$ cat src/rtl/router_pkg.sv
// Shared packet-format constants, commit status codes and the CRC placement rule
// for the router packet queue.
package router_pkg;

    localparam int SRC_IDX   = 0;
    localparam int DST_IDX   = 1;
    localparam int SIZE_IDX  = 2;
    localparam int HDR_BYTES = 3;

    typedef enum logic [1:0] {
        WERR_OK   = 2'b00,
        WERR_FULL = 2'b01,
        WERR_LEN  = 2'b10
    } werr_e;

    // The CRC byte immediately follows the payload: byte index size + 3.
    function automatic logic [15:0] crc_offset(input logic [15:0] size);
        return size + 16'(HDR_BYTES);
    endfunction

endpackage

$ cat src/rtl/router_pkt_mem.sv
// Packet byte storage: CHANNELS x DEPTH slots of WIDTH bytes, one write port,
// one registered read port and an unregistered peek at the tail slot's size byte.
module router_pkt_mem
    import router_pkg::*;
#(
    parameter int CHANNELS  = 4,
    parameter int CH_SZ     = 2,
    parameter int DEPTH     = 4,
    parameter int PTR_SZ    = 2,
    parameter int WIDTH     = 11,
    parameter int UWIDTH    = 8,
    parameter int PTR_IN_SZ = 4
) (
    input  logic                 clk,
    input  logic                 rst,
    input  logic                 i_we,
    input  logic [CH_SZ-1:0]     i_wch,
    input  logic [PTR_SZ-1:0]    i_wslot,
    input  logic [PTR_IN_SZ-1:0] i_waddr,
    input  logic [UWIDTH-1:0]    i_wdata,
    input  logic                 i_rvalid,
    input  logic [CH_SZ-1:0]     i_rch,
    input  logic [PTR_SZ-1:0]    i_rslot,
    input  logic [PTR_IN_SZ-1:0] i_raddr,
    output logic [UWIDTH-1:0]    o_rdata,
    output logic [UWIDTH-1:0]    o_tail_size
);

    logic [UWIDTH-1:0] r_mem [CHANNELS][DEPTH][WIDTH];

    // Byte array write; contents deliberately survive reset.
    always_ff @(posedge clk) begin
        if (i_we) begin
            r_mem[i_wch][i_wslot][i_waddr] <= i_wdata;
        end
    end

    // Registered read; sampling the array before this edge's write gives read-before-write.
    always_ff @(posedge clk) begin
        if (rst) begin
            o_rdata <= {UWIDTH{1'b0}};
        end else if (i_rvalid) begin
            o_rdata <= r_mem[i_rch][i_rslot][i_raddr];
        end else begin
            o_rdata <= {UWIDTH{1'b0}};
        end
    end

    assign o_tail_size = r_mem[i_wch][i_wslot][SIZE_IDX];

endmodule

$ cat src/rtl/router_pkt_queue.sv
// Multi-channel packet queue: per-channel wrap-bit pointers, atomic commit with
// length validation, atomic pop, error pulses and occupancy readout.
module router_pkt_queue
    import router_pkg::*;
#(
    parameter int CHANNELS  = 4,
    parameter int CH_SZ     = 2,
    parameter int DEPTH     = 4,
    parameter int PTR_SZ    = 2,
    parameter int WIDTH     = 11,
    parameter int UWIDTH    = 8,
    parameter int PTR_IN_SZ = 4
) (
    input  logic                 clk,
    input  logic                 rst,
    input  logic                 wen,
    input  logic [CH_SZ-1:0]     wch,
    input  logic [PTR_IN_SZ-1:0] waddr_in,
    input  logic [UWIDTH-1:0]    wdata,
    input  logic                 winc,
    input  logic [CH_SZ-1:0]     rch,
    input  logic [PTR_IN_SZ-1:0] raddr_in,
    input  logic                 rinc,
    output logic [UWIDTH-1:0]    rdata,
    output logic [CHANNELS-1:0]  wfull,
    output logic [CHANNELS-1:0]  rempty,
    output logic [1:0]           werr,
    output logic                 rerr,
    output logic [PTR_SZ:0]      rcount
);

    localparam logic [PTR_IN_SZ:0] L_WIDTH    = (PTR_IN_SZ+1)'(WIDTH);
    localparam logic [15:0]        L_MAX_SIZE = 16'(WIDTH - HDR_BYTES - 1);
    localparam logic [PTR_IN_SZ-1:0] L_SIZE_IDX = PTR_IN_SZ'(SIZE_IDX);

    logic [PTR_SZ:0]       r_wptr [CHANNELS];
    logic [PTR_SZ:0]       r_rptr [CHANNELS];
    logic [PTR_SZ:0]       w_wptr_nxt [CHANNELS];
    logic [PTR_SZ:0]       w_rptr_nxt [CHANNELS];
    logic [CHANNELS-1:0]   w_full;
    logic [CHANNELS-1:0]   w_empty;
    logic [CHANNELS-1:0]   w_full_nxt;
    logic [CHANNELS-1:0]   w_empty_nxt;
    logic [PTR_SZ:0]       w_rcount_nxt;
    werr_e                 w_werr_nxt;
    logic                  w_rerr_nxt;
    logic [UWIDTH-1:0]     w_tail_size;
    logic [UWIDTH-1:0]     w_size_eff;
    logic                  w_len_bad;
    logic                  w_we;
    logic                  w_rvalid;

    // Current-state full/empty flags from the wrap-bit pointers.
    always_comb begin
        for (int c = 0; c < CHANNELS; c++) begin
            w_full[c]  = (r_wptr[c] == {~r_rptr[c][PTR_SZ], r_rptr[c][PTR_SZ-1:0]});
            w_empty[c] = (r_wptr[c] == r_rptr[c]);
        end
    end

    assign w_we     = !rst && wen && !w_full[wch] && ({1'b0, waddr_in} < L_WIDTH);
    assign w_rvalid = ({1'b0, raddr_in} < L_WIDTH);

    // A size byte written in the commit cycle takes precedence over the stored one.
    assign w_size_eff = (wen && (waddr_in == L_SIZE_IDX)) ? wdata : w_tail_size;
    assign w_len_bad  = (16'(w_size_eff) > L_MAX_SIZE) ||
                        (16'(waddr_in) != crc_offset(16'(w_size_eff)));

    // Commit/pop decisions, all judged on pre-cycle flags.
    always_comb begin
        for (int c = 0; c < CHANNELS; c++) begin
            w_wptr_nxt[c] = r_wptr[c];
            w_rptr_nxt[c] = r_rptr[c];
        end
        w_werr_nxt = WERR_OK;
        w_rerr_nxt = 1'b0;
        if (winc) begin
            if (w_full[wch]) begin
                w_werr_nxt = WERR_FULL;
            end else if (w_len_bad) begin
                w_werr_nxt = WERR_LEN;
            end else begin
                w_wptr_nxt[wch] = r_wptr[wch] + (PTR_SZ+1)'(1);
            end
        end else begin
            w_werr_nxt = WERR_OK;
        end
        if (rinc) begin
            if (w_empty[rch]) begin
                w_rerr_nxt = 1'b1;
            end else begin
                w_rptr_nxt[rch] = r_rptr[rch] + (PTR_SZ+1)'(1);
            end
        end else begin
            w_rerr_nxt = 1'b0;
        end
    end

    // Flags and occupancy as they will stand after this edge.
    always_comb begin
        for (int c = 0; c < CHANNELS; c++) begin
            w_full_nxt[c]  = (w_wptr_nxt[c] ==
                              {~w_rptr_nxt[c][PTR_SZ], w_rptr_nxt[c][PTR_SZ-1:0]});
            w_empty_nxt[c] = (w_wptr_nxt[c] == w_rptr_nxt[c]);
        end
        w_rcount_nxt = w_wptr_nxt[rch] - w_rptr_nxt[rch];
    end

    // Pointer and status registers.
    always_ff @(posedge clk) begin
        if (rst) begin
            for (int c = 0; c < CHANNELS; c++) begin
                r_wptr[c] <= '0;
                r_rptr[c] <= '0;
            end
            wfull  <= {CHANNELS{1'b0}};
            rempty <= {CHANNELS{1'b1}};
            werr   <= 2'b00;
            rerr   <= 1'b0;
            rcount <= '0;
        end else begin
            for (int c = 0; c < CHANNELS; c++) begin
                r_wptr[c] <= w_wptr_nxt[c];
                r_rptr[c] <= w_rptr_nxt[c];
            end
            wfull  <= w_full_nxt;
            rempty <= w_empty_nxt;
            werr   <= w_werr_nxt;
            rerr   <= w_rerr_nxt;
            rcount <= w_rcount_nxt;
        end
    end

    router_pkt_mem #(
        .CHANNELS (CHANNELS),
        .CH_SZ    (CH_SZ),
        .DEPTH    (DEPTH),
        .PTR_SZ   (PTR_SZ),
        .WIDTH    (WIDTH),
        .UWIDTH   (UWIDTH),
        .PTR_IN_SZ(PTR_IN_SZ)
    ) u_mem (
        .clk        (clk),
        .rst        (rst),
        .i_we       (w_we),
        .i_wch      (wch),
        .i_wslot    (r_wptr[wch][PTR_SZ-1:0]),
        .i_waddr    (waddr_in),
        .i_wdata    (wdata),
        .i_rvalid   (w_rvalid),
        .i_rch      (rch),
        .i_rslot    (r_rptr[rch][PTR_SZ-1:0]),
        .i_raddr    (raddr_in),
        .o_rdata    (rdata),
        .o_tail_size(w_tail_size)
    );

endmodule

$ cat config.mk
export PLATFORM = asap7
export DESIGN_NAME = router_pkt_queue
export DESIGN_NICKNAME = d
export VERILOG_FILES = /design/src/rtl/router_pkg.sv /design/src/rtl/router_pkt_mem.sv /design/src/rtl/router_pkt_queue.sv
export SDC_FILE = /design/constraint.sdc
export NUM_CORES = 2
export LEC_CHECK = 0
export ABC_AREA = 0
export BUFFER_PORTS_ARGS = -buffer_cell BUFx2_ASAP7_75t_R
export CAP_MARGIN = 5
export CORE_ASPECT_RATIO = 1.5
export CORE_UTILIZATION = 40
export CORNER = TC
export CTS_CLUSTER_DIAMETER = 15
export DETAILED_ROUTE_END_ITERATION = 10
export PLACE_DENSITY = 0.66
export SLEW_MARGIN = 20
export SYNTH_ARGS = -nofsm -noshare
export SYNTH_HDL_FRONTEND = slang
export SYNTH_SLANG_ARGS = --single-unit
$ cat constraint.sdc
# times in ps, capacitances in fF
create_clock -name clk -period 680 [get_ports clk]
set_input_delay 0 -clock clk [delete_from_list [all_inputs] [get_ports clk]]
set_output_delay 0 -clock clk [all_outputs]
set_load 1 [all_outputs]
======== Yosys cells after proc, flatten, opt, wreduce, memory -nomap -nowiden ========
Memories as Yosys holds them, arrays and structs flattened.
Index checks and enable logic that the tools add are counted.
storage, ports and cells
  register bits after elaboration ......... 22
  bits in writable memories ............... 1432
  word-level logic and storage cells ...... 138
  memories ................................ 3
memory list
  memory       depth  bits a word  rd ports  clocked after Yosys merged registers in  wr ports  line                    text
  u_mem.r_mem  4      352          2         0                                        1         router_pkt_mem.sv:29    logic [UWIDTH-1:0] r_mem [CHANNELS][DEPTH][WIDTH];
  r_rptr       4      3            5         0                                        4         router_pkt_queue.sv:37  logic [PTR_SZ:0] r_rptr [CHANNELS];
  r_wptr       4      3            5         0                                        4         router_pkt_queue.sv:36  logic [PTR_SZ:0] r_wptr [CHANNELS];
operators by class
  $add $sub $neg .......................... 4
  $lt $le $gt $ge ......................... 15
  equal/unequal tests ..................... 18
  mux-type cells .......................... 51
  bitwise operators ....................... 25
  reduce and logical (&&, ||, !) cells .... 15
operators by type and width
  kind                   count
  $bmux W88 S2           2
  $mux W352              1
  $mux W88               3
  $demux W88 S2          1
  $mux W72               2
  $mux W12               5
  $eq A3 B3 Y1           16
  $mux W3                14
  $bmux W8 S4            1
  $demux W8 S4           1
  $mux W8                4
  $bwmux W12             2
  $bmux W3 S2            2
  $demux W3 S2           2
  $ge A3 B3 Y1 const B   4
  $not A2 Y3             4
  $not A1 Y1             11
  $ge A5 B5 Y1 const B   2
  $not A4 Y5             2
  $add A8 B2 Y9 const B  1
  $lt A3 B1 Y1 const B   3
  $ne A4 B9 Y1           1
  $gt A8 B3 Y1 const B   1
  $logic_and A1 B1 Y1    8
  other kinds (14)       35

======== Longest topological paths before layout ========
An unclocked memory read counts as a cell.
  depth in word-level cells ............... 16
  mapped depth ............................ 18

======== By module ========
From an unflattened synthesis, not the netlist that was laid out.
unflattened totals
  cells, all modules ...................... 8241
  area total of the unflattened synthesis .. 1023.093 um2
modules (own cells, without submodules)
  module            times used  cells each  area each (um2)  seq. area each (um2)
  router_pkt_mem    1           7867        977.560          412.906
  router_pkt_queue  1           374         45.533           11.081

======== Worst setup path before layout ========
Ideal clock, no wire load.
  path kind ............................... reg2reg
  start ................................... mem r_wptr[2][1] in the netlist's numbering
  end ..................................... reg rcount[2]
  library setup time ...................... 18.1 ps
  data arrival time ....................... 517.1 ps
  required time ........................... 661.9 ps
  setup slack ............................. 144.8 ps
  stages on the path, launching flop included .. 17
  path buffers ............................ 2
  clock period less this slack ............ 535.2 ps
  cells stage by stage .................... DFFHQNx1 -> AND2x2 -> AO211x2 -> AND2x2 -> OA211x2 -> BUFx6f -> OA21x2 -> OR4x2 -> BUFx6f -> AND5x1 -> AO211x2 -> OA211x2 -> AOI21x1 -> FAx1 -> XNOR2x2 -> AND4x1 -> OR4x1
RTL lines
  item                  line                     text
  start, declared       router_pkt_queue.sv:36
  end signal, assigned  router_pkt_queue.sv:130  rcount <= w_rcount_nxt;
  end, declared         router_pkt_queue.sv:29   output logic [PTR_SZ:0] rcount

==> summary.md <==
Leading register cell type out of synthesis: DFFHQNx1_ASAP7_75t_R. Number of max-capacitance violations reported: 0. The final count of hold timing violations was 0; the multi-input combinational cell area was 536 sq um. Averaged over all synthesized cells, the footprint is 0.123 sq um. The total power draw came out at 5.48 mW. For the number of standard-cell rows in the floorplan, the log shows 232.

CTS placed an instance of BUFx16f_ASAP7_75t_R at the clock tree root. In this run, synthesis produced a sequential element count of 1454. For the count of warnings emitted by yosys, the log shows 1. For the standard cell area after detailed placement, the log shows 1020 sq um. The TritonCTS buffer count is 70, and the post-route DRC violation count is 0. For the final database, setup skew stands at 12.0 ps. Worst-skew pair later-pin latency: 107 ps. The diode insertion count for antenna repair is 0. Sorting the synthesized cells by area gives the leading types as DFFHQNx1_ASAP7_75t_R, NAND2x1_ASAP7_75t_R, OA21x2_ASAP7_75t_R, OA211x2_ASAP7_75t_R, BUFx2_ASAP7_75t_R. The tools report the static power due to leakage as 1030 nW. CTS saw 1454 sinks. After synthesis, the most frequently instantiated cells are NAND2x1_ASAP7_75t_R, DFFHQNx1_ASAP7_75t_R, OA21x2_ASAP7_75t_R. For the pin with the worst max-slew slack, the measured transition is 277 ps.

TritonCTS built the clock tree. From left edge to right edge, the die measures 43.9 microns. For the maximum number of pins on one net before global-route repair, the log shows 157. 47 I/O pins were placed.

The sequential fraction of the synthesis area was 40.2%; the setup violation total in the final timing report was 0. In this run, placement finished with an instance count of 8375. The logs give 25.2 mm for the final wirelength and 3 for the number of H-tree levels.

In the routed layout, each cell is associated on average with a via count of 8.39. Data arrives at the worst endpoint at 700 ps. For this block, the initial DRC count from the detailed router was 1710. The worst IR drop on VDD is 3520 uV, and the total via count in the routed design is 72.2k. The pre-antenna-repair detailed-routing pass consisted of 4 iterations. The cell count after synthesis came out at 8564.

The die covers 2850 sq um. The tools report the global route total overflow as 0. The worst hold path class was input pin to register. The synthesized design spends more area on one cell type than any other, namely DFFHQNx1_ASAP7_75t_R. The fraction of final layout cells with drive strength greater than 1 is 28.5%. The post-route clock period utilization works out to 89.9%. In this run the standard cell core region covers 2620 sq um.

The synthesized netlist occupies a cell area of 1050 sq um. The critical path class is register to register. The logs give 769 ps for the required time reported for the critical path endpoint and 43 for the number of unique standard cell types used by synthesis.

For this configuration, the core starts out at a cell density of 40.2%. The buffers inserted during post-CTS setup optimization was 0. Summed over all nets, the half-perimeter wirelength after detailed placement is 15.3 mm.

Summing all non-filler instances in the final layout gives an area of 1070 sq um. The floorplan die height was 64.9 microns; the total power density per cell area was 5110 nW/um^2. Highest net fanout along the worst path: 13. Most instantiated library cell after synthesis: NAND2x1_ASAP7_75t_R.

The number of pins exceeding their max-slew limit in the final report is 0, and the global-route wire length before repair is 36.8 mm. The tools report the post-synth net total as 8590. Counting the fill cells in the layout gives 12.0k. The worst path in the final design needs a cycle of 611 ps, including I/O delays and setup. Via count of the first global-routing pass: 62.7k. The clock passes through at most 3 buffers. The average detailed-routed wire length per instance is 2.93 microns. The tools report the final net count as 8002. The worst setup path is launched from a register. Registers take 424 sq um. The area growth from synthesis to layout is 1.80%. Port buffering added 46 buffers. The run finished with clean final reports.

The tools report the relative slew slack as 13.5%. The worst setup path is captured at a register. Global routing consumed, over all layers together, 10.2% of the routing resources. The finished layout holds 8610 standard cells, fillers aside. Hold is met by 16.2 ps. For the maximum clock rate, the log shows 1640 MHz. Setup repair after global routing left no endpoint under its margin. Summed over all failing endpoints, the final setup total negative slack is 0 ps.

After clock tree synthesis, the clock-pin slew on the worst setup and hold paths is 18 ps. Count of antenna-violating nets left after detailed routing: 0. For this run, asynchronously set or reset flops after synthesis account for 0%. The global placement routability congestion was 0.603. The area fraction of the dominant cell type after synthesis came out at 40.2%.
[logic make-up (layout without fill, tap and decap cells)]
logic type               count (synthesis)  count (layout)  share of synthesized area (%)
AO/OA/AOI/OAI                         2592            2592                           25.6
XOR/XNOR                                43              43                          0.658
flip-flops                            1454            1454                           40.2
adder cells (fa/ha/maj)                  1               1                         0.0194
buffers and inverters                 1538            1003                           8.96
AND/OR/NAND/NOR                       2936            2936                           24.6
[layout by cell type (no fill, tap or decap), types with 15 or more instances in the layout]
cell / n
AND3x1_ASAP7_75t_R: 160
XOR2x2_ASAP7_75t_R: 20
BUFx3_ASAP7_75t_R: 57
BUFx6f_ASAP7_75t_R: 31
DFFHQNx1_ASAP7_75t_R: 1454
AO21x1_ASAP7_75t_R: 734
OR4x1_ASAP7_75t_R: 23
XNOR2x2_ASAP7_75t_R: 20
NOR2x1_ASAP7_75t_R: 528
OAI21x1_ASAP7_75t_R: 130
AND2x2_ASAP7_75t_R: 34
AND4x1_ASAP7_75t_R: 70
OR2x2_ASAP7_75t_R: 141
OR3x1_ASAP7_75t_R: 427
AND5x1_ASAP7_75t_R: 15
BUFx24_ASAP7_75t_R: 90
BUFx10_ASAP7_75t_R: 21
NAND2x1_ASAP7_75t_R: 1522
OA211x2_ASAP7_75t_R: 743
BUFx2_ASAP7_75t_R: 126
INVx1_ASAP7_75t_R: 630
OA21x2_ASAP7_75t_R: 935
[critical path, cell delays in order, from the launching register on]
cell,delay (ps)
DFFHQNx1_ASAP7_75t_R,69
NAND2x1_ASAP7_75t_R,22
OA211x2_ASAP7_75t_R,32
NOR2x1_ASAP7_75t_R,50
OA211x2_ASAP7_75t_R,82
OR3x1_ASAP7_75t_R,36
AND4x1_ASAP7_75t_R,34
OR4x1_ASAP7_75t_R,58
AO21x1_ASAP7_75t_R,37
OA211x2_ASAP7_75t_R,37
AOI21x1_ASAP7_75t_R,19
FAx1_ASAP7_75t_R,30
XNOR2x2_ASAP7_75t_R,40
AND4x1_ASAP7_75t_R,32
OR4x1_ASAP7_75t_R,17
[stage by stage]
stage	worst slack, ps	utilization (%)
after CTS	78.7	40.6
after global routing	49.6	41.0
after detailed placement	66.6	38.9
after floorplan	145	-
after global placement	68.5	38.9
final	68.6	41.0
[sequential cells by signal, indices dropped and copies added, names as in the netlist]
register,cells
u_mem.o_rdata,8
wfull,4
rerr,1
werr,2
r_rptr,12
rempty,4
rcount,3
r_wptr,12
u_mem.r_mem,1408
[final timing paths]
| kind | slack [ps] | cells past startpoint | startpoint | endpoint |
|---|---|---|---|---|
| worst max-delay path | 69 | 14 | r_wptr[2][0] | rcount[2] |
| worst min-delay path | 16 | 6 | wdata[3] | u_mem.r_mem[3][67] |
| worst max register to register | 69 | 14 | r_wptr[2][0] | rcount[2] |
| worst min register to register | 65 | 2 | u_mem.r_mem[1][275] | u_mem.r_mem[1][275] |
[what timing repair did]
action | in CTS | in global routing
setup endpoints to repair | 0 | 0
hold buffers | 84 | 3
hold endpoints to repair | 539 | 7
[power breakdown]
part | internal, mW | leakage, nW | total (mW) | switching, mW
Sequential | 2.62 | 310 | 2.67 | 0.0463
Clock | 1.28 | 63.9 | 2.18 | 0.899
Combinational | 0.298 | 652 | 0.640 | 0.341
[area by class of cell]
class / instances / area share, %
Sequential cell: 1454 / 39.5
Clock buffer: 107 / 3.58
Timing Repair Buffer: 245 / 2.65
Inverter: 633 / 2.59
Multi-Input combinational cell: 5572 / 49.9
Tap cell: 581 / 1.58
Clock inverter: 18 / 0.185
[metal layers]
layer | up-vias | GRT usage, % | routed length, microns
M1 | 27300 | - | -
M3 | 3935 | 22.9 | 13200
M5 | 11 | 2.75 | 949
M4 | 369 | 1.29 | 2030
M7 | - | 0.0734 | 20
M6 | 4 | 0.00429 | 16
M2 | 40600 | 22.1 | 8970
No activity file was read; power rests on OpenSTA's default activity.
